Note: the PDK is modified. The flow below ran on ASAP7 with modified .lib files, in which the cells' delays, pin capacitances and power were randomly rescaled. The results are therefore not those of the original ASAP7. The other PDK files (.lef, .gds, wire RC) are unchanged.

==> src/rtl/board_input_ctrl.sv <==
// Front-panel input conditioner: sync, debounce, step/run advance strobe.
// Counterpart of the seven-segment output path.

// Two-flop synchronizer plus debounce for a W-bit channel.
// A change of the synced value while a mismatch is pending restarts the count.
module board_input_db #(
   parameter int W               = 1,
   parameter int DEBOUNCE_CYCLES = 200000
) (
   input  logic         clock,
   input  logic         reset,
   input  logic [W-1:0] raw,
   output logic [W-1:0] stable
);
   localparam logic [19:0] CMAX = 20'(DEBOUNCE_CYCLES - 1);

   logic [W-1:0] s1;
   logic [W-1:0] s2;
   logic [W-1:0] s3;
   logic [19:0]  cnt;

   // synchronize, then accept a level only after CMAX+1 matching cycles
   always_ff @(posedge clock) begin
      if (reset) begin
         s1     <= '0;
         s2     <= '0;
         s3     <= '0;
         cnt    <= '0;
         stable <= '0;
      end else begin
         s1 <= raw;
         s2 <= s1;
         s3 <= s2;
         if (s2 == stable) begin
            cnt <= '0;
         end else if (s2 != s3) begin
            cnt <= 20'd1;
         end else if (cnt == CMAX) begin
            stable <= s2;
            cnt    <= '0;
         end else begin
            cnt <= cnt + 20'd1;
         end
      end
   end
endmodule

module board_input_ctrl #(
   parameter int DEBOUNCE_CYCLES = 200000,
   parameter int RUN_DIV         = 50000000,
   parameter int CNT_W           = 16
) (
   input  logic             clock,
   input  logic             reset,
   input  logic             btn_step,
   input  logic             btn_mode,
   input  logic [5:0]       sw_sel,
   output logic             advance,
   output logic             run_mode,
   output logic [5:0]       sel_out,
   output logic [CNT_W-1:0] adv_count
);
   localparam logic [25:0] DMAX = 26'(RUN_DIV - 1);

   typedef enum logic {
      STEP = 1'b0,
      RUN  = 1'b1
   } mode_t;

   mode_t       state;
   logic        step_st;
   logic        mode_st;
   logic        step_q;
   logic        mode_q;
   logic        step_rise;
   logic        mode_rise;
   logic [25:0] div;

   board_input_db #(
      .W               (1),
      .DEBOUNCE_CYCLES (DEBOUNCE_CYCLES)
   ) u_db_step (
      .clock  (clock),
      .reset  (reset),
      .raw    (btn_step),
      .stable (step_st)
   );

   board_input_db #(
      .W               (1),
      .DEBOUNCE_CYCLES (DEBOUNCE_CYCLES)
   ) u_db_mode (
      .clock  (clock),
      .reset  (reset),
      .raw    (btn_mode),
      .stable (mode_st)
   );

   board_input_db #(
      .W               (6),
      .DEBOUNCE_CYCLES (DEBOUNCE_CYCLES)
   ) u_db_sel (
      .clock  (clock),
      .reset  (reset),
      .raw    (sw_sel),
      .stable (sel_out)
   );

   assign step_rise = step_st & ~step_q;
   assign mode_rise = mode_st & ~mode_q;

   // mode FSM and advance generation; a mode toggle swallows any step event
   always_ff @(posedge clock) begin
      if (reset) begin
         state    <= STEP;
         run_mode <= 1'b0;
         step_q   <= 1'b0;
         mode_q   <= 1'b0;
         div      <= '0;
         advance  <= 1'b0;
      end else begin
         step_q  <= step_st;
         mode_q  <= mode_st;
         advance <= 1'b0;
         if (mode_rise) begin
            state    <= (state == STEP) ? RUN : STEP;
            run_mode <= (state == STEP);
            div      <= '0;
         end else if (state == RUN) begin
            if (div == DMAX) begin
               div     <= '0;
               advance <= 1'b1;
            end else begin
               div <= div + 26'd1;
            end
         end else begin
            advance <= step_rise;
         end
      end
   end

   // count issued strobes, wrapping silently
   always_ff @(posedge clock) begin
      if (reset) begin
         adv_count <= '0;
      end else if (advance) begin
         adv_count <= adv_count + CNT_W'(1);
      end
   end
endmodule

==> config.mk <==
export PLATFORM = asap7
export DESIGN_NAME = board_input_ctrl
export DESIGN_NICKNAME = d
export VERILOG_FILES = /design/src/rtl/board_input_ctrl.sv
export SDC_FILE = /design/constraint.sdc
export NUM_CORES = 1
export LEC_CHECK = 0
export ABC_AREA = 1
export ABC_CLOCK_PERIOD_IN_PS = 330
export BUFFER_PORTS_ARGS = -buffer_cell BUFx2_ASAP7_75t_R
export CAP_MARGIN = 15
export CORE_ASPECT_RATIO = 1.25
export CORE_MARGIN = 0.5
export CORE_UTILIZATION = 40
export CORNER = TC
export DETAILED_ROUTE_END_ITERATION = 7
export PLACE_DENSITY_LB_ADDON = 0.05
export SLEW_MARGIN = 20
export SYNTH_ARGS = -nofsm -noshare
export SYNTH_HDL_FRONTEND = slang
export SYNTH_SLANG_ARGS = --single-unit
export TC_NLDM_LIB_FILES = /design/modified/asap7sc7p5t_AO_RVT_TT_nldm_211120.lib /design/modified/asap7sc7p5t_INVBUF_RVT_TT_nldm_220122.lib /design/modified/asap7sc7p5t_OA_RVT_TT_nldm_211120.lib /design/modified/asap7sc7p5t_SIMPLE_RVT_TT_nldm_211120.lib /design/modified/asap7sc7p5t_SEQ_RVT_TT_nldm_220123.lib
==> constraint.sdc <==
# times in ps, capacitances in fF
create_clock -name clock -period 330 [get_ports clock]
set_input_delay 16.5 -clock clock [delete_from_list [all_inputs] [get_ports clock]]
set_output_delay 16.5 -clock clock [all_outputs]
set_load 5 [all_outputs]
==> asap7_excerpts/config.mk <==
# Excerpt of asap7/config.mk
# The design's config.mk overrides what is set with ?=.
export DONT_USE_CELLS          = *x1p*_ASAP7* *xp*_ASAP7*
export DONT_USE_CELLS          += SDF* ICG*
export MIN_ROUTING_LAYER       ?= M2
export MIN_CLK_ROUTING_LAYER   ?= M4
export MAX_ROUTING_LAYER       ?= M7
==> asap7_excerpts/tech.lef <==
# Excerpt of asap7/lef/asap7_tech_1x_201209.lef
LAYER M1
  TYPE ROUTING ;
  DIRECTION VERTICAL ;
  PITCH 0.036 ;
  WIDTH 0.018 ;
END M1
LAYER M2
  TYPE ROUTING ;
  DIRECTION HORIZONTAL ;
  WIDTH 0.018 ;
  PITCH 0.045 0.036 ;
END M2
LAYER M3
  TYPE ROUTING ;
  DIRECTION VERTICAL ;
  PITCH 0.036 ;
  WIDTH 0.018 ;
END M3
LAYER M4
  TYPE ROUTING ;
  DIRECTION HORIZONTAL ;
  PITCH 0.048 ;
  WIDTH 0.024 ;
END M4
LAYER M5
  TYPE ROUTING ;
  DIRECTION VERTICAL ;
  PITCH 0.048 ;
  WIDTH 0.024 ;
END M5
LAYER M6
  TYPE ROUTING ;
  DIRECTION HORIZONTAL ;
  PITCH 0.064 ;
  WIDTH 0.032 ;
END M6
LAYER M7
  TYPE ROUTING ;
  DIRECTION VERTICAL ;
  PITCH 0.064 ;
  WIDTH 0.032 ;
  TYPE ROUTING ;
  DIRECTION VERTICAL ;
END M7
# Excerpt of asap7/lef/asap7sc7p5t_28_R_1x_220121a.lef
SITE asap7sc7p5t
  CLASS CORE ;
  SIZE 0.054 BY 0.270 ;
END asap7sc7p5t
==> asap7_excerpts/setRC.tcl <==
# Excerpt of asap7/setRC.tcl
# kohm/um and fF/um, for estimates until the routed wires are extracted.
set_layer_rc -layer M2 -resistance 4.62311E-02 -capacitance 1.84542E-01
set_layer_rc -layer M3 -resistance 3.63251E-02 -capacitance 1.53955E-01
set_layer_rc -layer M4 -resistance 2.03083E-02 -capacitance 1.89434E-01
set_layer_rc -layer M5 -resistance 1.93005E-02 -capacitance 1.71593E-01
set_layer_rc -layer M6 -resistance 1.18619E-02 -capacitance 1.76146E-01
set_layer_rc -layer M7 -resistance 1.25311E-02 -capacitance 1.47030E-01
set_wire_rc -signal -resistance 3.23151E-02 -capacitance 1.73323E-01
set_wire_rc -clock -resistance 5.13971E-02 -capacitance 1.44549E-01
==> asap7_excerpts/modified/cells.lib <==
/* Modified .lib (not the original ASAP7 values) */
/* Excerpt of the modified library that the flow read. Cells: for some kinds of gate, the type with
   the most total area after synthesis of run 1. It also covers part of the worst setup path after
   layout of run 1. Delay tables are given for some arcs of that path, cut to the rows and columns
   near its slews and loads. Further tables are examples, with their first few index points only.
   All files have the units and conditions of the first. Everything else is left out. */
/* /design/modified/asap7sc7p5t_AO_RVT_TT_nldm_211120.lib (modified) */
library (asap7sc7p5t_AO_RVT_TT_nldm_211120) {
  delay_model : table_lookup;
  capacitive_load_unit (1,ff);
  leakage_power_unit : "1pW";
  time_unit : "1ps";
  voltage_unit : "1V";
  input_threshold_pct_fall : 50;
  input_threshold_pct_rise : 50;
  nom_voltage : 0.7;
  output_threshold_pct_fall : 50;
  output_threshold_pct_rise : 50;
  slew_lower_threshold_pct_fall : 10;
  slew_lower_threshold_pct_rise : 10;
  slew_upper_threshold_pct_fall : 90;
  slew_upper_threshold_pct_rise : 90;
  lu_table_template (delay_template_7x7_x1) {
    variable_1 : input_net_transition;
    variable_2 : total_output_net_capacitance;
  }
  cell (AO21x1_ASAP7_75t_R) {
    area : 0.08748;
    leakage_power () {
      value : 71.5865;
    }
    pin (Y) {
      direction : output;
      function : "(A1 * A2) + (B)";
      timing () {
        related_pin : "A1";
        timing_sense : positive_unate;
        timing_type : combinational;
        cell_rise (delay_template_7x7_x1) {
          index_1 ("5, 10");
          index_2 ("0.72, 1.44");
          values ( \
            "13.9677, 16.7091", \
            "14.8958, 17.6359" \
          );
        }
      }
    }
    pin (A1) {
      direction : input;
      capacitance : 0.617188;
    }
    pin (A2) {
      direction : input;
      capacitance : 0.632722;
    }
    pin (B) {
      direction : input;
      capacitance : 0.633518;
    }
  }
}
/* /design/modified/asap7sc7p5t_INVBUF_RVT_TT_nldm_220122.lib (modified) */
library (asap7sc7p5t_INVBUF_RVT_TT_nldm_211120) {
  lu_table_template (delay_template_7x7_x1) {
    variable_1 : input_net_transition;
    variable_2 : total_output_net_capacitance;
  }
  cell (BUFx2_ASAP7_75t_R) {
    area : 0.0729;
    pin (Y) {
      direction : output;
      function : "A";
      timing () {
        related_pin : "A";
        timing_sense : positive_unate;
        timing_type : combinational;
        cell_rise (delay_template_7x7_x1) {
          index_1 ("40, 80");
          index_2 ("2.88, 5.76");
          values ( \
            "18.9344, 22.645", \
            "23.4777, 27.2152" \
          );
        }
      }
    }
    pin (A) {
      direction : input;
      capacitance : 0.65182;
    }
  }
  cell (BUFx6f_ASAP7_75t_R) {
    area : 0.1458;
    leakage_power () {
      value : 204.636;
    }
    pin (Y) {
      direction : output;
      function : "A";
    }
    pin (A) {
      direction : input;
      capacitance : 1.4675;
    }
  }
  cell (INVx1_ASAP7_75t_R) {
    area : 0.04374;
    leakage_power () {
      value : 24.0446;
    }
    pin (Y) {
      direction : output;
      function : "!A";
      timing () {
        related_pin : "A";
        timing_sense : negative_unate;
        timing_type : combinational;
        cell_rise (delay_template_7x7_x1) {
          index_1 ("10, 20");
          index_2 ("2.88, 5.76, 11.52");
          values ( \
            "8.31019, 13.7942, 24.6919", \
            "10.159, 15.5796, 26.4201" \
          );
        }
      }
    }
    pin (A) {
      direction : input;
      capacitance : 0.681921;
    }
  }
}
/* /design/modified/asap7sc7p5t_OA_RVT_TT_nldm_211120.lib (modified) */
library (asap7sc7p5t_OA_RVT_TT_nldm_211120) {
  lu_table_template (delay_template_7x7_x1) {
    variable_1 : input_net_transition;
    variable_2 : total_output_net_capacitance;
  }
  cell (OAI21x1_ASAP7_75t_R) {
    area : 0.11664;
    leakage_power () {
      value : 68.6416;
    }
    pin (Y) {
      direction : output;
      function : "(!A1 * !A2) + (!B)";
      timing () {
        related_pin : "A1";
        timing_sense : negative_unate;
        timing_type : combinational;
        cell_rise (delay_template_7x7_x1) {
          index_1 ("5, 10, 20");
          index_2 ("0.72, 1.44, 2.88");
          values ( \
            "9.60839, 12.2587, 17.5186", \
            "11.0192, 13.6961, 18.9892", \
            "13.9455, 16.7614, 22.0729" \
          );
        }
      }
    }
    pin (A1) {
      direction : input;
      capacitance : 1.1124;
    }
    pin (A2) {
      direction : input;
      capacitance : 0.952497;
    }
    pin (B) {
      direction : input;
      capacitance : 1.25069;
    }
  }
}
/* /design/modified/asap7sc7p5t_SIMPLE_RVT_TT_nldm_211120.lib (modified) */
library (asap7sc7p5t_SIMPLE_RVT_TT_nldm_211120) {
  lu_table_template (delay_template_7x7_x1) {
    variable_1 : input_net_transition;
    variable_2 : total_output_net_capacitance;
  }
  power_lut_template (power_template_7x7_x1) {
    variable_1 : input_transition_time;
    variable_2 : total_output_net_capacitance;
  }
  cell (AND3x1_ASAP7_75t_R) {
    area : 0.08748;
    leakage_power () {
      value : 73.5548;
    }
    pin (Y) {
      direction : output;
      function : "(A * B * C)";
      timing () {
        related_pin : "A";
        timing_sense : positive_unate;
        timing_type : combinational;
        cell_rise (delay_template_7x7_x1) {
          index_1 ("5, 10");
          index_2 ("0.72, 1.44, 2.88");
          values ( \
            "11.6087, 13.6134, 17.0417", \
            "12.2955, 14.3252, 17.7142" \
          );
        }
      }
      internal_power () {
        related_pin : "C";
        rise_power (power_template_7x7_x1) {
          index_1 ("5, 10, 20");
          index_2 ("0.72, 1.44, 2.88");
          values ( \
            "0.0951883, 0.0993406, 0.103803", \
            "0.0920581, 0.0960201, 0.10051", \
            "0.0874434, 0.0910381, 0.0932683" \
          );
        }
      }
    }
    pin (A) {
      direction : input;
      capacitance : 0.542575;
    }
    pin (B) {
      direction : input;
      capacitance : 0.508774;
    }
    pin (C) {
      direction : input;
      capacitance : 0.508107;
    }
  }
  cell (NAND2x1_ASAP7_75t_R) {
    area : 0.08748;
    leakage_power () {
      value : 56.566;
    }
    pin (Y) {
      direction : output;
      function : "(!A) + (!B)";
      timing () {
        related_pin : "A";
        timing_sense : negative_unate;
        timing_type : combinational;
        cell_rise (delay_template_7x7_x1) {
          index_1 ("5, 10");
          index_2 ("0.72, 1.44");
          values ( \
            "6.95266, 8.93867", \
            "8.10197, 10.1532" \
          );
        }
      }
      internal_power () {
        related_pin : "B";
        rise_power (power_template_7x7_x1) {
          index_1 ("5, 10");
          index_2 ("0.72, 1.44, 2.88");
          values ( \
            "0.205529, 0.213704, 0.220326", \
            "0.197443, 0.203849, 0.211258" \
          );
        }
      }
    }
    pin (A) {
      direction : input;
      capacitance : 0.960478;
    }
    pin (B) {
      direction : input;
      capacitance : 0.960621;
    }
  }
  cell (NOR2x1_ASAP7_75t_R) {
    area : 0.08748;
    leakage_power () {
      value : 73.0359;
    }
    pin (Y) {
      direction : output;
      function : "(!A * !B)";
      timing () {
        related_pin : "A";
        timing_sense : negative_unate;
        timing_type : combinational;
        cell_rise (delay_template_7x7_x1) {
          index_1 ("5, 10, 20");
          index_2 ("0.72, 1.44, 2.88");
          values ( \
            "7.02708, 9.15136, 13.3362", \
            "8.16553, 10.3066, 14.5132", \
            "9.97305, 12.3555, 16.5847" \
          );
        }
      }
    }
    pin (A) {
      direction : input;
      capacitance : 1.23167;
    }
    pin (B) {
      direction : input;
      capacitance : 1.25113;
    }
  }
  cell (OR2x2_ASAP7_75t_R) {
    area : 0.08748;
    leakage_power () {
      value : 136.669;
    }
    pin (Y) {
      direction : output;
      function : "(A) + (B)";
      timing () {
        related_pin : "A";
        timing_sense : positive_unate;
        timing_type : combinational;
        cell_rise (delay_template_7x7_x1) {
          index_1 ("5, 10");
          index_2 ("1.44, 2.88, 5.76");
          values ( \
            "17.1949, 20.3303, 25.939", \
            "18.8344, 21.9846, 27.596" \
          );
        }
      }
    }
    pin (A) {
      direction : input;
      capacitance : 0.435777;
    }
    pin (B) {
      direction : input;
      capacitance : 0.447857;
    }
  }
  cell (XOR2x2_ASAP7_75t_R) {
    area : 0.16038;
    leakage_power () {
      value : 177.078;
    }
    pin (Y) {
      direction : output;
      function : "(A * !B) + (!A * B)";
      timing () {
        related_pin : "A";
        timing_sense : positive_unate;
        timing_type : combinational;
        when : "!B";
        cell_rise (delay_template_7x7_x1) {
          index_1 ("5, 10, 20");
          index_2 ("1.44, 2.88, 5.76");
          values ( \
            "19.9337, 23.3144, 29.1083", \
            "20.9776, 24.3559, 30.1497", \
            "22.9131, 26.2757, 32.0493" \
          );
        }
      }
    }
    pin (A) {
      direction : input;
      capacitance : 1.04975;
    }
    pin (B) {
      direction : input;
      capacitance : 1.10812;
    }
  }
}
/* /design/modified/asap7sc7p5t_SEQ_RVT_TT_nldm_220123.lib (modified) */
library (asap7sc7p5t_SEQ_RVT_TT_nldm_220123) {
  lu_table_template (delay_template_7x7) {
    variable_1 : input_net_transition;
    variable_2 : total_output_net_capacitance;
  }
  power_lut_template (passive_power_template_7x1) {
    variable_1 : input_transition_time;
  }
  cell (DFFHQNx1_ASAP7_75t_R) {
    area : 0.2916;
    leakage_power () {
      value : 114.868;
    }
    pin (QN) {
      direction : output;
      function : "IQN";
      timing () {
        related_pin : "CLK";
        timing_sense : non_unate;
        timing_type : rising_edge;
        cell_fall (delay_template_7x7) {
          index_1 ("5, 10, 20, 40");
          index_2 ("2.88, 5.76");
          values ( \
            "28.883, 34.9719", \
            "29.7347, 35.8238", \
            "31.3376, 37.4282", \
            "34.0952, 40.1869" \
          );
        }
      }
    }
    pin (CLK) {
      direction : input;
      capacitance : 0.607662;
      internal_power () {
        when : "(!D * !QN)";
        fall_power (passive_power_template_7x1) {
          index_1 ("5, 10");
          values ( \
            "0.516453, 0.513365" \
          );
        }
      }
    }
    pin (D) {
      direction : input;
      capacitance : 0.715292;
    }
    ff (IQN,IQNN) {
      clocked_on : "CLK";
      next_state : "!D";
    }
  }
}
Results with the modified .lib:
== Yosys cells after proc, flatten, opt, wreduce, memory -nomap -nowiden ==
Cells that the tools add are included.

* Add/sub/neg operators: 5
* Equal/unequal tests: 10
* Mux-type cells: 10
* Bitwise operators: 11
* Reduce and logical (&&, ||, !) cells: 10

{| class="wikitable"
|+ Operators by type and width
! kind !! count
|-
| $add A20 B1 Y20 const B || 3
|-
| $eq A20 B18 Y1 const B || 3
|-
| $add A26 B1 Y26 const B || 1
|-
| $eq A26 B26 Y1 const B || 1
|-
| $mux W26 || 1
|-
| $add A16 B1 Y16 const B || 1
|-
| $reduce_or A4 Y1 || 3
|-
| $mux W1 || 9
|-
| $not A1 Y1 || 9
|-
| $reduce_and A3 Y1 || 3
|-
| $reduce_or A2 Y1 || 4
|-
| $eq A6 B6 Y1 || 1
|-
| $ne A6 B6 Y1 || 1
|-
| $and A1 B1 Y1 || 2
|-
| $eq A1 B1 Y1 || 2
|-
| $ne A1 B1 Y1 || 2
|}

* Output and inout port bits: 24
* Bits of input ports: 10
* Word-level logic and storage cells: 71
* Register bits after elaboration: 139

== Depth between registers and ports, before layout ==
Gate-level depths: netlist of run 1.

* Word-level depth: 3
* Depth in mapped cells: 9
* Depth with buffers taken out: 8

== Cells and area by module ==
Synthesis of run 1 repeated with hierarchy kept, for this count alone.

* Cell total of the unflattened synthesis: 869
* Area total of the unflattened synthesis: 108.286 um2

{| class="wikitable"
|+ Modules (own cells, without submodules)
! module !! instances !! area each (um2) !! cells each !! seq. area each (um2)
|-
| board_input_db (u_db_mode ...) || 2 || 19.800 || 153 || 6.998
|-
| board_input_ctrl || 1 || 36.348 || 302 || 13.414
|-
| board_input_db (u_db_sel) || 1 || 32.338 || 261 || 12.830
|}

== Least setup slack after synthesis of run 1 ==
OpenSTA, ideal clock, no wires.

* Path kind: register to register
* Start: register u_db_sel.s2[0]
* End: register u_db_sel.cnt[11]
* Data arrival time: 122.0 ps
* Data required time: 324.4 ps
* Buffers on the path: 1
* Stages on the path, launching flop included: 10
* Library setup time: 5.6 ps
* Clock period less this slack: 127.6 ps
* Setup slack: 202.4 ps
* Cell sequence: DFFHQNx1 INVx2 NAND2x1 NAND2x1 AND3x1 AND2x2 AND2x4 AND2x4 BUFx12f AND3x4

* Longest elaborated chain between the ends: 2
* Elaborated cells between the ends (all ways): 3
* Classes of those cells: 2 x eq/ne; 1 x reduce/logical

{| class="wikitable"
|+ Ends and longest elaborated chain
! item !! RTL line !! text
|-
| from (decl) || 18 || <nowiki>logic [W-1:0] s2;</nowiki>
|-
| from (signal assigned) || 26 || <nowiki>s2 <= '0;</nowiki>
|-
| from (signal assigned) || 32 || <nowiki>s2 <= s1;</nowiki>
|-
| $ne A6 B6 Y1 / $eq A6 B6 Y1 (equally long branches) || 36, 34 ||
|-
| $reduce_or A4 Y1 (no line) * || -- ||
|-
| to (signal assigned) || 42 || <nowiki>cnt <= cnt + 20'd1;</nowiki>
|-
| to (decl) || 20 || <nowiki>logic [19:0] cnt;</nowiki>
|}

Every way passes the cells marked *; elsewhere a longest branch is shown, timed or not.
A chain may end at the register's enable or synchronous reset.

== Worst setup path after layout of run 1 ==
* Start: register run_mode
* End: output port run_mode

{| class="wikitable"
|+ RTL lines
! item !! RTL line !! text
|-
| from (decl) || 59 || <nowiki>output logic run_mode,</nowiki>
|-
| from (signal assigned) || 127 || <nowiki>run_mode <= (state == STEP);</nowiki>
|}

No word-level cell between the ends.

== Cells and area after synthesis of run 1, for the excerpt's cell types ==
{| class="wikitable"
|+ Instances and area
! cell !! count !! area of all instances (um2)
|-
| DFFHQNx1 || 138 || 40.241
|-
| AND3x1 || 146 || 12.772
|-
| NAND2x1 || 142 || 12.422
|-
| INVx1 || 140 || 6.124
|-
| NOR2x1 || 56 || 4.899
|-
| XOR2x2 || 10 || 1.604
|-
| AO21x1 || 9 || 0.787
|-
| BUFx6f || 5 || 0.729
|-
| OAI21x1 || 5 || 0.583
|-
| BUFx2 || 7 || 0.510
|-
| OR2x2 || 2 || 0.175
|-
| other types (24) || 173 || 21.068
|-
| all cells || 833 || 101.914
|}

== Worst setup path after layout of run 1, arc by arc ==
With extracted wires. A load is pins plus wire; the timer also models wire resistance, so a delay can differ from the table's value at that load.

* Path kind: register to output
* Launch clock arrival: 52.6 ps

{| class="wikitable"
|+ Arc by arc
! cell !! timing arc !! edges !! wire delay to the input (ps) !! input transition (ps) !! fanout !! load capacitance (fF) !! cell delay (ps) !! output arrival (ps)
|-
| DFFHQNx1 || CLK->QN || rise->fall || 0.0 || 10.3 || 4 || 2.97 || 29.9 || 82.5
|-
| INVx1 || A->Y || fall->rise || 0.2 || 17.7 || 12 || 9.28 || 20.5 || 103.2
|-
| BUFx2 || A->Y || rise->rise || 3.5 || 44.3 || 1 || 5.13 || 22.1 || 128.7
|}

* Data arrival time: 129.3 ps
* Data required time: 313.5 ps
* Setup slack: 184.2 ps

Results with the modified .lib:
==> metrics.yaml, run 1 <==
outcome:
  status: "finished, final reports clean"
detailed_routing:
  wl_per_cell_um: 1.58
  drt-initial-drc-count: 149
  post-route-drc-count: 0
  via_per_inst: 6.08
  drt-pass1-iter-count: 3
  wl_m4_um: 59
  drt-m2-wl_um: 652
  wl_m3_um: 897
  ant_nets: 0
  num_vias: 6302
  wl_mm: 1.64
sta:
  finalSetupTns_ps: 0
  worst_slew_pin_slew_ps: 118
  fmax_mhz: 6860
  finalSetupViolations: 0
  finClkSkew_ps: 4.90
  period_minus_slack_ps: 146
  min_period_over_period_pct: 44.2
  worst_hold_slack_ps: 1.93
  slew_headroom_pct: 63.0
  final_hold_viol_count: 0
  rsz0062_at_grt: "false"
  finalMaxSlewViolations: 0
cts:
  clk_path_buf_depth: 2
  cts-htree-levels: 4
  cts.sinks: 138
  root_buffer: "BUFx4"
  insertion_delay_ps: 55
  cts_setup_buffers: 0
  clk_pin_slew_ps: 11
  cts_tree: "built"
  cts_buffers: 17
  holdBufCountCts: 24
  cts_resized: 0
floorplanning:
  top_level_ports: 34
  core_area_sq_um: 249
  num_rows: 65
  dieWidth_um: 15.3
  die_area_sq_um: 288
  die_h_um: 18.8
  start_util_pct: 40.9
synthesis:
  synth_area_sq_um: 102
  syn_area_per_cell_sq_um: 0.122
  synth_top_area_share_pct: 39.5
  synth_largest_area_cell: "DFFHQNx1"
  syn_nets: 843
  async_flop_share_pct: 0
  yosysUniqueCellTypes: 35
  synth_seq_area_share_pct: 39.5
  synth_cells: 833
  synth_ff_type: "DFFHQNx1"
  ys_top_cells_by_area: "DFFHQNx1, AND3x1, NAND2x1"
  ys_ff_latch: 138
  synth_warnings: 1
worst_setup_path:
  path_class: "reg -> out"
  required_ps: 314
  cp.arrival_ps: 129
  cp-start-kind: "flip-flop"
  critPathCaptureType: "primary output"
  worstPathMaxFanout: 12
power_and_ir_drop:
  peakVddDrop_mv: 3.63
  power_density_mw_per_mm2: 8610
  total_power_uw: 978
  p_leak_nw: 61.2
place:
  dpl.hpwl_mm: 1.23
  portBuffers: 33
  gp_congestion: 0.538
layout:
  fin_nets: 903
  fillCellCount: 1306
  synthToLayoutAreaGrowth_pct: 11.5
  drive_above_1_share_pct: 23.7
  n_antenna_cell: 0
global_route:
  track_usage_pct: 7.27
  grt_max_degree: 38
  grt_pass1_wl_mm: 2.75
  grt_pass1_vias: 6379
  grt.overflow.total: 0
flow_run:
  cap_violations: 0
min_path:
  hold_class: "in -> reg"
==> state kept, by name, indices dropped and copies added (netlist names), 16 cells and up <==
name,count
u_db_mode.cnt,20
adv_count,16
u_db_step.cnt,20
u_db_sel.cnt,20
div,26
==> metrics by stage <==
| step | cells | util [%] | cell area (sq um) | worst slack (ps) |
|---|---|---|---|---|
| 3_3_place_gp | 980 | 42.6 | 106 | 134 |
| 3_5_place_dp | 980 | 42.6 | 106 | 131 |
| 6_report | 1036 | 45.6 | 114 | 184 |
| 2_1_floorplan | 833 | - | 102 | 202 |
| 5_1_grt | 1036 | 45.6 | 114 | 176 |
| 4_1_cts | 1036 | 45.6 | 114 | 183 |
==> cells by family (layout without fill, tap and decap cells) <==
group	Yosys count	after routing	share of synthesized area, %
xor gates and xnor gates	12	12	1.90
and+or+nand+nor	485	485	47.1
AOI/OAI and AO/OA	25	25	2.62
DFF	138	138	39.5
buffers and inverters	173	246	8.86
==> Yosys cell counts, types with 4 or more instances <==
cell	count
AND3x1	146
NAND2x1	142
INVx1	140
DFFHQNx1	138
NOR2x1	56
AND2x2	38
NAND3x1	26
AND4x1	22
AND3x4	18
AND3x2	13
INVx2	11
AND2x4	10
XOR2x2	10
AO21x1	9
BUFx2	7
INVx3	6
BUFx6f	5
OAI21x1	5
NOR2x2	4
OA21x2	4
==> power breakdown <==
| group | internal (mW) | switching [mW] | total (mW) |
|---|---|---|---|
| registers | 0.454 | 0.00504 | 0.459 |
| clock network | 0.220 | 0.264 | 0.485 |
| logic | 0.0144 | 0.0200 | 0.0344 |
==> final cells by class <==
class / count / area, sq um / share of cell area, %
multi-input combinational: 522 / 52.6 / 46.3
sequential: 138 / 40.2 / 35.4
inverter: 157 / 7.20 / 6.34
timing repair buffer: 57 / 4.16 / 3.66
tap: 130 / 3.79 / 3.34
clock buffer: 20 / 3.67 / 3.23
clock inverter: 12 / 1.88 / 1.66
==> per-layer routing <==
metal / part of all wire (%) / GRT usage [%] / vias up
M3: 55 / 16.2 / 133
M2: 40 / 14.8 / 3386
M1: - / - / 2742
M5: 1.9 / 1.97 / 0
M7: 0 / 0 / -
M6: 0 / 0 / 0
M4: 3.6 / 1.98 / 41
==> critical path, stage by stage, from the launching register on <==
cell	delay [ps]
DFFHQNx1	30
INVx1	20
BUFx2	22
==> placed cells by master (no fill, tap or decap), types with 2 or more instances in the layout <==
master	n
INVx6	2
AND3x1	146
INVx1	140
BUFx2	58
OA21x2	4
INVx5	4
NOR2x1	56
OAI21x1	5
AOI21x1	2
DFFHQNx1	138
XOR2x2	10
NAND2x1	142
NAND2x2	2
OA211x2	3
AND3x4	18
AND4x2	3
AND4x1	22
AO21x1	9
NAND3x1	26
NOR2x2	4
AND2x4	10
INVx4	2
INVx2	11
CKINVDCx5p33	2
OR2x2	2
BUFx10	16
AND3x2	13
BUFx4f	2
AND2x2	38
INVx3	7
==> path summary, 6_finish.rpt <==
path | from | end | slack (ps) | depth (start not counted)
min reg2reg | u_db_sel.s1[2] | u_db_sel.s2[2] | 22 | 1
min | reset | u_db_sel.s2[2] | 2 | 2
max | run_mode | run_mode | 184 | 2
max reg2reg | u_db_sel.s2[2] | u_db_sel.cnt[18] | 186 | 8
(Power assumes the default switching activity.)
==> run 2: changes to the inputs <==
ABC_CLOCK_PERIOD_IN_PS = 130   (was 330)
clock period = 130 ps   (was 330 ps; I/O delays follow)
Results with the modified .lib:
==> run 2 against run 1 <==
  * The flow now finishes with violations (negative setup slack)
  * Non-clock buffer count up 88
  * Via count is 7.0% higher
  * Clock power grew to 2.5 times the previous value
  * Final cell count grew 8.7%
  * Critical path type is now reg -> reg
  * Largest cell class unchanged
==> metrics.yaml, run 2 (synthesis gave the netlist of run 1 again) <==
power_and_ir_drop:
  p_leak_nw: 70.8  # +16%
  peakVddDrop_mv: 7.64  # +110%
  p_sw_uw: 750  # +160%
  power_frac_seq_pct: 46.1  # -0.8 points
  p_int_mw: 1.78  # +160%
  switching_share_pct: 29.7  # +0.090 points
  power_frac_clock_pct: 48.8  # -0.7 points
  combPwrFrac_pct: 5.1  # +1.6 points
  power_density_mw_per_mm2: 20500  # +140%
cts:
  cts-htree-levels: 4  # unchanged
  root_buffer: "BUFx4"
  cts.sinks: 138  # unchanged
  insertion_delay_ps: 54  # about the same
  clk_path_buf_depth: 2  # unchanged
  clk_pin_slew_ps: 13  # +2 ps
  cts_tree: "built"
  cts_buffers: 17  # unchanged
min_path:
  hold_class: "in -> reg"
  min_from: "btn_mode"
sta:
  period_minus_slack_ps: 131
  slew_headroom_pct: 84.8  # +22 points
  worst_hold_slack_ps: 4.92  # +3.00 ps
  final_hold_viol_count: 0  # unchanged
  worst_slew_pin_slew_ps: 48.7  # -69.6 ps
  timing.final.ws_setup_ps: -0.683  # -185 ps
  finalMaxSlewViolations: 0  # unchanged
  rsz0062_at_grt: "true"
  finalSetupViolations: 4  # +4
  finalSetupTns_ps: -1.08  # -1.08 ps
  min_period_over_period_pct: 101
  finClkSkew_ps: 4.36  # -0.543 ps
  fmax_mhz: 7650
outcome:
  status: "complete, but fails checks"
  violations: "negative setup slack"
worst_setup_path:
  cp.arrival_ps: 175  # +45 ps
  required_ps: 174  # -140 ps
  path_common_cell: "AND4x2"
  critPathCaptureType: "flip-flop"
  path_cells: "INVx2 > AND4x2 > AND2x4 > AND4x2 > OA21x2"
  setup.worst_path.start: "div[0]"
  slowest_delay_ps: 28  # -2 ps
  cpMaxStageDelayCell: "DFFHQNx1"
  cp-start-kind: "flip-flop"
  path_class: "reg -> reg"
  r2r_start: "div[0]"
  worstPathMaxFanout: 7  # -5
detailed_routing:
  wl_mm: 1.72  # +5.0%
  wl_per_cell_um: 1.53  # -3.4%
  drt-initial-drc-count: 114  # -23%
  ant_nets: 0  # unchanged
  drt-pass1-iter-count: 3  # unchanged
  post-route-drc-count: 0  # unchanged
  num_vias: 6740  # +7.0%
  via_per_inst: 5.99  # -1.6%
layout:
  n_antenna_cell: 0  # unchanged
  finalCoreUtilization_pct: 49.5  # +3.9 points
  largest_reg_flops: 26  # unchanged
  synthToLayoutAreaGrowth_pct: 21.0
  layout_common_cells: "NAND2x1, INVx1, AND3x1"
  layout_commonest_cell: "NAND2x1"
  drive_above_1_share_pct: 32.2  # +8.5 points
  regMostFlops: "div"
  fin_nets: 993  # +10%
floorplanning:
  num_rows: 65  # unchanged
  dieWidth_um: 15.3  # unchanged
  start_util_pct: 40.9  # unchanged
  core_area_sq_um: 249  # unchanged
  die_h_um: 18.8  # unchanged
  top_level_ports: 34  # unchanged
  die_area_sq_um: 288  # unchanged
global_route:
  use_m3_pct: 16.2  # -0.021 points
  grt_max_degree: 34  # -11%
  globalRoutem4Util_pct: 2.05  # +0.070 points
  grt_pass1_vias: 6631  # +4.0%
  track_usage_pct: 7.64  # +0.37 points
  grt_use_m2_pct: 16.7  # +1.8 points
  grt.overflow.total: 0  # unchanged
  grt_pass1_wl_mm: 2.91  # +5.8%
  busiest_layer: "M2"
place:
  dpl.hpwl_mm: 1.27  # +3.3%
  portBuffers: 33  # unchanged
  gp_congestion: 0.539  # +0.20%
flow_run:
  cap_violations: 0  # unchanged
==> run 2: cell types whose count changed in the layout (fill, tap and decap cells not counted), sizes merged <==
cell     previous run  this run
CKINVDC             3         4
BUF                77       166
AND2               48        49
NOR2               60        61
INV               166       164
==> run 2: timing repair <==
action                                 in CTS  in global routing
setup endpoints to repair                  41                 64
hold buffers                               35                  1
resized for setup                          12                 22
setup buffers                               4                 10
endpoints found under the hold margin      45                  4
pin swaps                                   3                 26
gates cloned                                2                  0
==> run 2: stage by stage <==
stage	power (mW)	instance area, sq um	instances	setup WS, ps
after global routing	2.59	123	1126	-4.19
final	2.53	123	1126	-0.683
after floorplan	1.26	102	833	2.38
after detailed placement	1.29	112	1042	-1.72
after CTS	2.54	121	1115	-1.57
after global placement	1.29	112	1042	-0.761
==> run 2: layout make-up <==
class | count | area [sq um]
fillers | 1346 | 126
repair buffers | 145 | 12.3
clock inverters | 11 | 2.04
well taps | 130 | 3.79
inverters | 157 | 7.22
clock buffers | 21 | 3.70
multi-input cells | 524 | 54.0
flip-flops and latches | 138 | 40.3
==> run 2: worst paths after layout <==
path	endpoint	slack, ps	cells past startpoint
setup / recovery	advance	-0.7	5
hold / removal	u_db_mode.s1	5	6
setup reg to reg	advance	-0.7	5
hold reg to reg	u_db_step.s2	23	1
==> run 2: power by group through the flow <==
stage               logic, mW  registers (mW)  clock network [mW]
floorplan              0.0732            1.19                   0
global placement       0.0961            1.19                   0
detailed placement     0.0967            1.19                   0
CTS                     0.124            1.17                1.26
global route            0.136            1.16                1.29
finish                  0.130            1.16                1.23
==> run 2: per-layer routing <==
metal  part of all wire, %  vias to the layer above  wire [um]
M2                      41                     3599        705
M6                       0                        0          0
M5                     1.8                        0         31
M7                       0                        -          0
M3                      53                      174        917
M4                     4.0                       42         69
M1                       -                     2925          -
==> run 2: worst max-delay path, delay by kind of cell, from the launching register on <==
family	cells	cell delay, ps
and+or+nand+nor	3	62
AOI/OAI and AO/OA	1	24
buffers and inverters	1	6
DFF	1	28
==> run 3: changes to the inputs <==
ABC_CLOCK_PERIOD_IN_PS = 148   (was 130)
clock period = 148 ps   (was 130 ps; I/O delays follow)
Results with the modified .lib:
==> run 3 against run 2 <==
  * Maximum frequency down 8.7%
  * The run now ends clean
  * Critical path depth increased by 3
  * Final cell count down 6.3%
  * Total power decreased by 13%
==> metrics.yaml, run 3 (synthesis gave the netlist of run 1 again) <==
outcome:
  status: "finished, final reports clean"
floorplanning:
  num_rows: 65  # unchanged
  die_area_sq_um: 288  # unchanged
  core_area_sq_um: 249  # unchanged
  die_h_um: 18.8  # unchanged
  dieWidth_um: 15.3  # unchanged
  top_level_ports: 34  # unchanged
  start_util_pct: 40.9  # unchanged
worst_setup_path:
  crit_buf_inv: 1  # unchanged
  critPathCaptureType: "flip-flop"
  cp-start-kind: "flip-flop"
  worstPathMaxFanout: 14  # +7
  cpMaxStageDelayCell: "DFFHQNx1"
  required_ps: 193  # +20 ps
  path_cells: "INVx2 > NAND2x1 > NAND2x1 > AND3x1 > AND2x2 > AND2x4 > AND2x4 > AND3x4"
  slowest_delay_ps: 36  # +8 ps
  cp.arrival_ps: 189  # +14 ps
  path_class: "reg -> reg"
  critPathTopFamily: "simple AND/OR/NAND/NOR gates"
power_and_ir_drop:
  switching_share_pct: 29.4  # -0.22 points
  total_power_mw: 2.20  # -13%
  p_leak_nw: 62.2  # -12%
  power_frac_clock_pct: 49.7  # +0.9 points
  p_int_mw: 1.55  # -13%
  peakVddDrop_mv: 7.67  # +0.41%
  power_frac_seq_pct: 46.5  # +0.4 points
  p_sw_uw: 649  # -13%
  power_density_mw_per_mm2: 19100  # -6.8%
  combPwrFrac_pct: 3.8  # -1.3 points
layout:
  fin_area_sq_um: 115  # -6.4%
  layout_common_cells: "AND3x1, NAND2x1, INVx1"
  layout_commonest_cell: "AND3x1"
  fin_nets: 922  # -7.2%
  n_antenna_cell: 0  # unchanged
  largest_reg_flops: 26  # unchanged
  regMostFlops: "div"
  synthToLayoutAreaGrowth_pct: 13.2
  drive_above_1_share_pct: 25.3  # -6.9 points
detailed_routing:
  drt-initial-drc-count: 70  # -39%
  via_per_inst: 6.04  # +0.85%
  ant_nets: 0  # unchanged
  post-route-drc-count: 0  # unchanged
  wl_mm: 1.66  # -3.7%
  wl_per_cell_um: 1.57  # +2.8%
  drt-pass1-iter-count: 4  # +1
  num_vias: 6369  # -5.5%
cts:
  root_buffer: "BUFx4"
  cts_buffers: 17  # unchanged
  cts_resized: 0  # -12
  cts-htree-levels: 4  # unchanged
  clk_path_buf_depth: 2  # unchanged
  insertion_delay_ps: 54  # about the same
  cts.sinks: 138  # unchanged
  cts_tree: "built"
  clk_pin_slew_ps: 13  # about the same
sta:
  worst_hold_slack_ps: 1.30  # -3.62 ps
  fmax_mhz: 6980  # -8.7%
  period_minus_slack_ps: 143  # +12.5 ps
  finalMaxSlewViolations: 0  # unchanged
  rsz0062_at_grt: "false"
  slew_headroom_pct: 82.9  # -1.9 points
  finClkSkew_ps: 4.86  # +0.498 ps
  min_period_over_period_pct: 96.7  # -3.8 points
  final_hold_viol_count: 0  # unchanged
  finalSetupTns_ps: 0  # +1.08 ps
  worst_slew_pin_slew_ps: 54.8  # +6.09 ps
  finalSetupViolations: 0  # -4
global_route:
  grt_max_degree: 31  # -8.8%
  grt_pass1_vias: 6479  # -2.3%
  grt.overflow.total: 0  # unchanged
  track_usage_pct: 7.38  # -0.26 points
  grt_pass1_wl_mm: 2.81  # -3.4%
place:
  dpl.hpwl_mm: 1.23  # -3.2%
  portBuffers: 33  # unchanged
  gp_congestion: 0.530  # -1.7%
  placed_area_sq_um: 107  # -4.6%
flow_run:
  cap_violations: 0  # unchanged
min_path:
  hold_class: "in -> reg"
run 3: cell types whose count changed in the layout (fill, tap and decap cells not counted), sizes merged:
cell | previous run | this run
NOR2 | 61 | 60
BUF | 166 | 97
AND2 | 49 | 48
run 3: area by class of cell:
class | count | area [sq um]
fill | 1313 | 134
sequential | 138 | 40.2
tap | 130 | 3.79
timing repair buffer | 76 | 5.64
multi-input combinational | 522 | 52.6
inverter | 157 | 7.20
clock inverter | 11 | 2.00
clock buffer | 21 | 3.83
run 3: routing by layer:
metal | routed length [um] | GRT usage [%] | part of all wire (%) | vias up
M1 | - | - | - | 2781
M2 | 689 | 15.6 | 42 | 3419
M3 | 883 | 16.1 | 53 | 125
M4 | 51 | 1.88 | 3.1 | 44
M5 | 35 | 2.08 | 2.1 | 0
M6 | 0 | 0 | 0 | 0
M7 | 0 | 0 | 0 | -
run 3: power groups by stage:
stage	combinational, mW	sequential, mW	clock (mW)
after floorplan	0.0643	1.05	0
after global placement	0.0699	1.05	0
after detailed placement	0.0701	1.05	0
after CTS	0.0853	1.02	1.12
after global routing	0.0892	1.02	1.15
final	0.0839	1.02	1.10
run 3: metrics by stage:
stage	utilization [%]	worst slack, ps	instances
6_report	46.3	4.81	1055
5_1_grt	46.3	0.0480	1055
4_1_cts	46.3	5.89	1055
3_5_place_dp	42.9	8.30	987
3_3_place_gp	42.9	10.2	987
2_1_floorplan	-	20.4	833
run 3: path summary, 6_finish.rpt:
kind | from | to | slack, ps | depth (start not counted)
worst min-delay path | reset | u_db_mode.s3 | 1 | 5
worst max register to register | u_db_sel.s2[0] | u_db_sel.cnt[16] | 5 | 8
worst max-delay path | u_db_sel.s2[0] | u_db_sel.cnt[16] | 5 | 8
worst min register to register | u_db_sel.s1[3] | u_db_sel.s2[3] | 22 | 1
run 3: worst reg2reg max path, stage by stage (launching register included):
cell and delay (ps):
DFFHQNx1 36, INVx2 7, NAND2x1 6, NAND2x1 6
AND3x1 13, AND2x2 13, AND2x4 16, AND2x4 17
AND3x4 20
run 3: timing repair:
item / CTS / global route
hold buffers: 36 / 0
setup buffers: 0 / 0
hold endpoints to repair: 30 / 0
endpoints found under the setup margin: 0 / 0
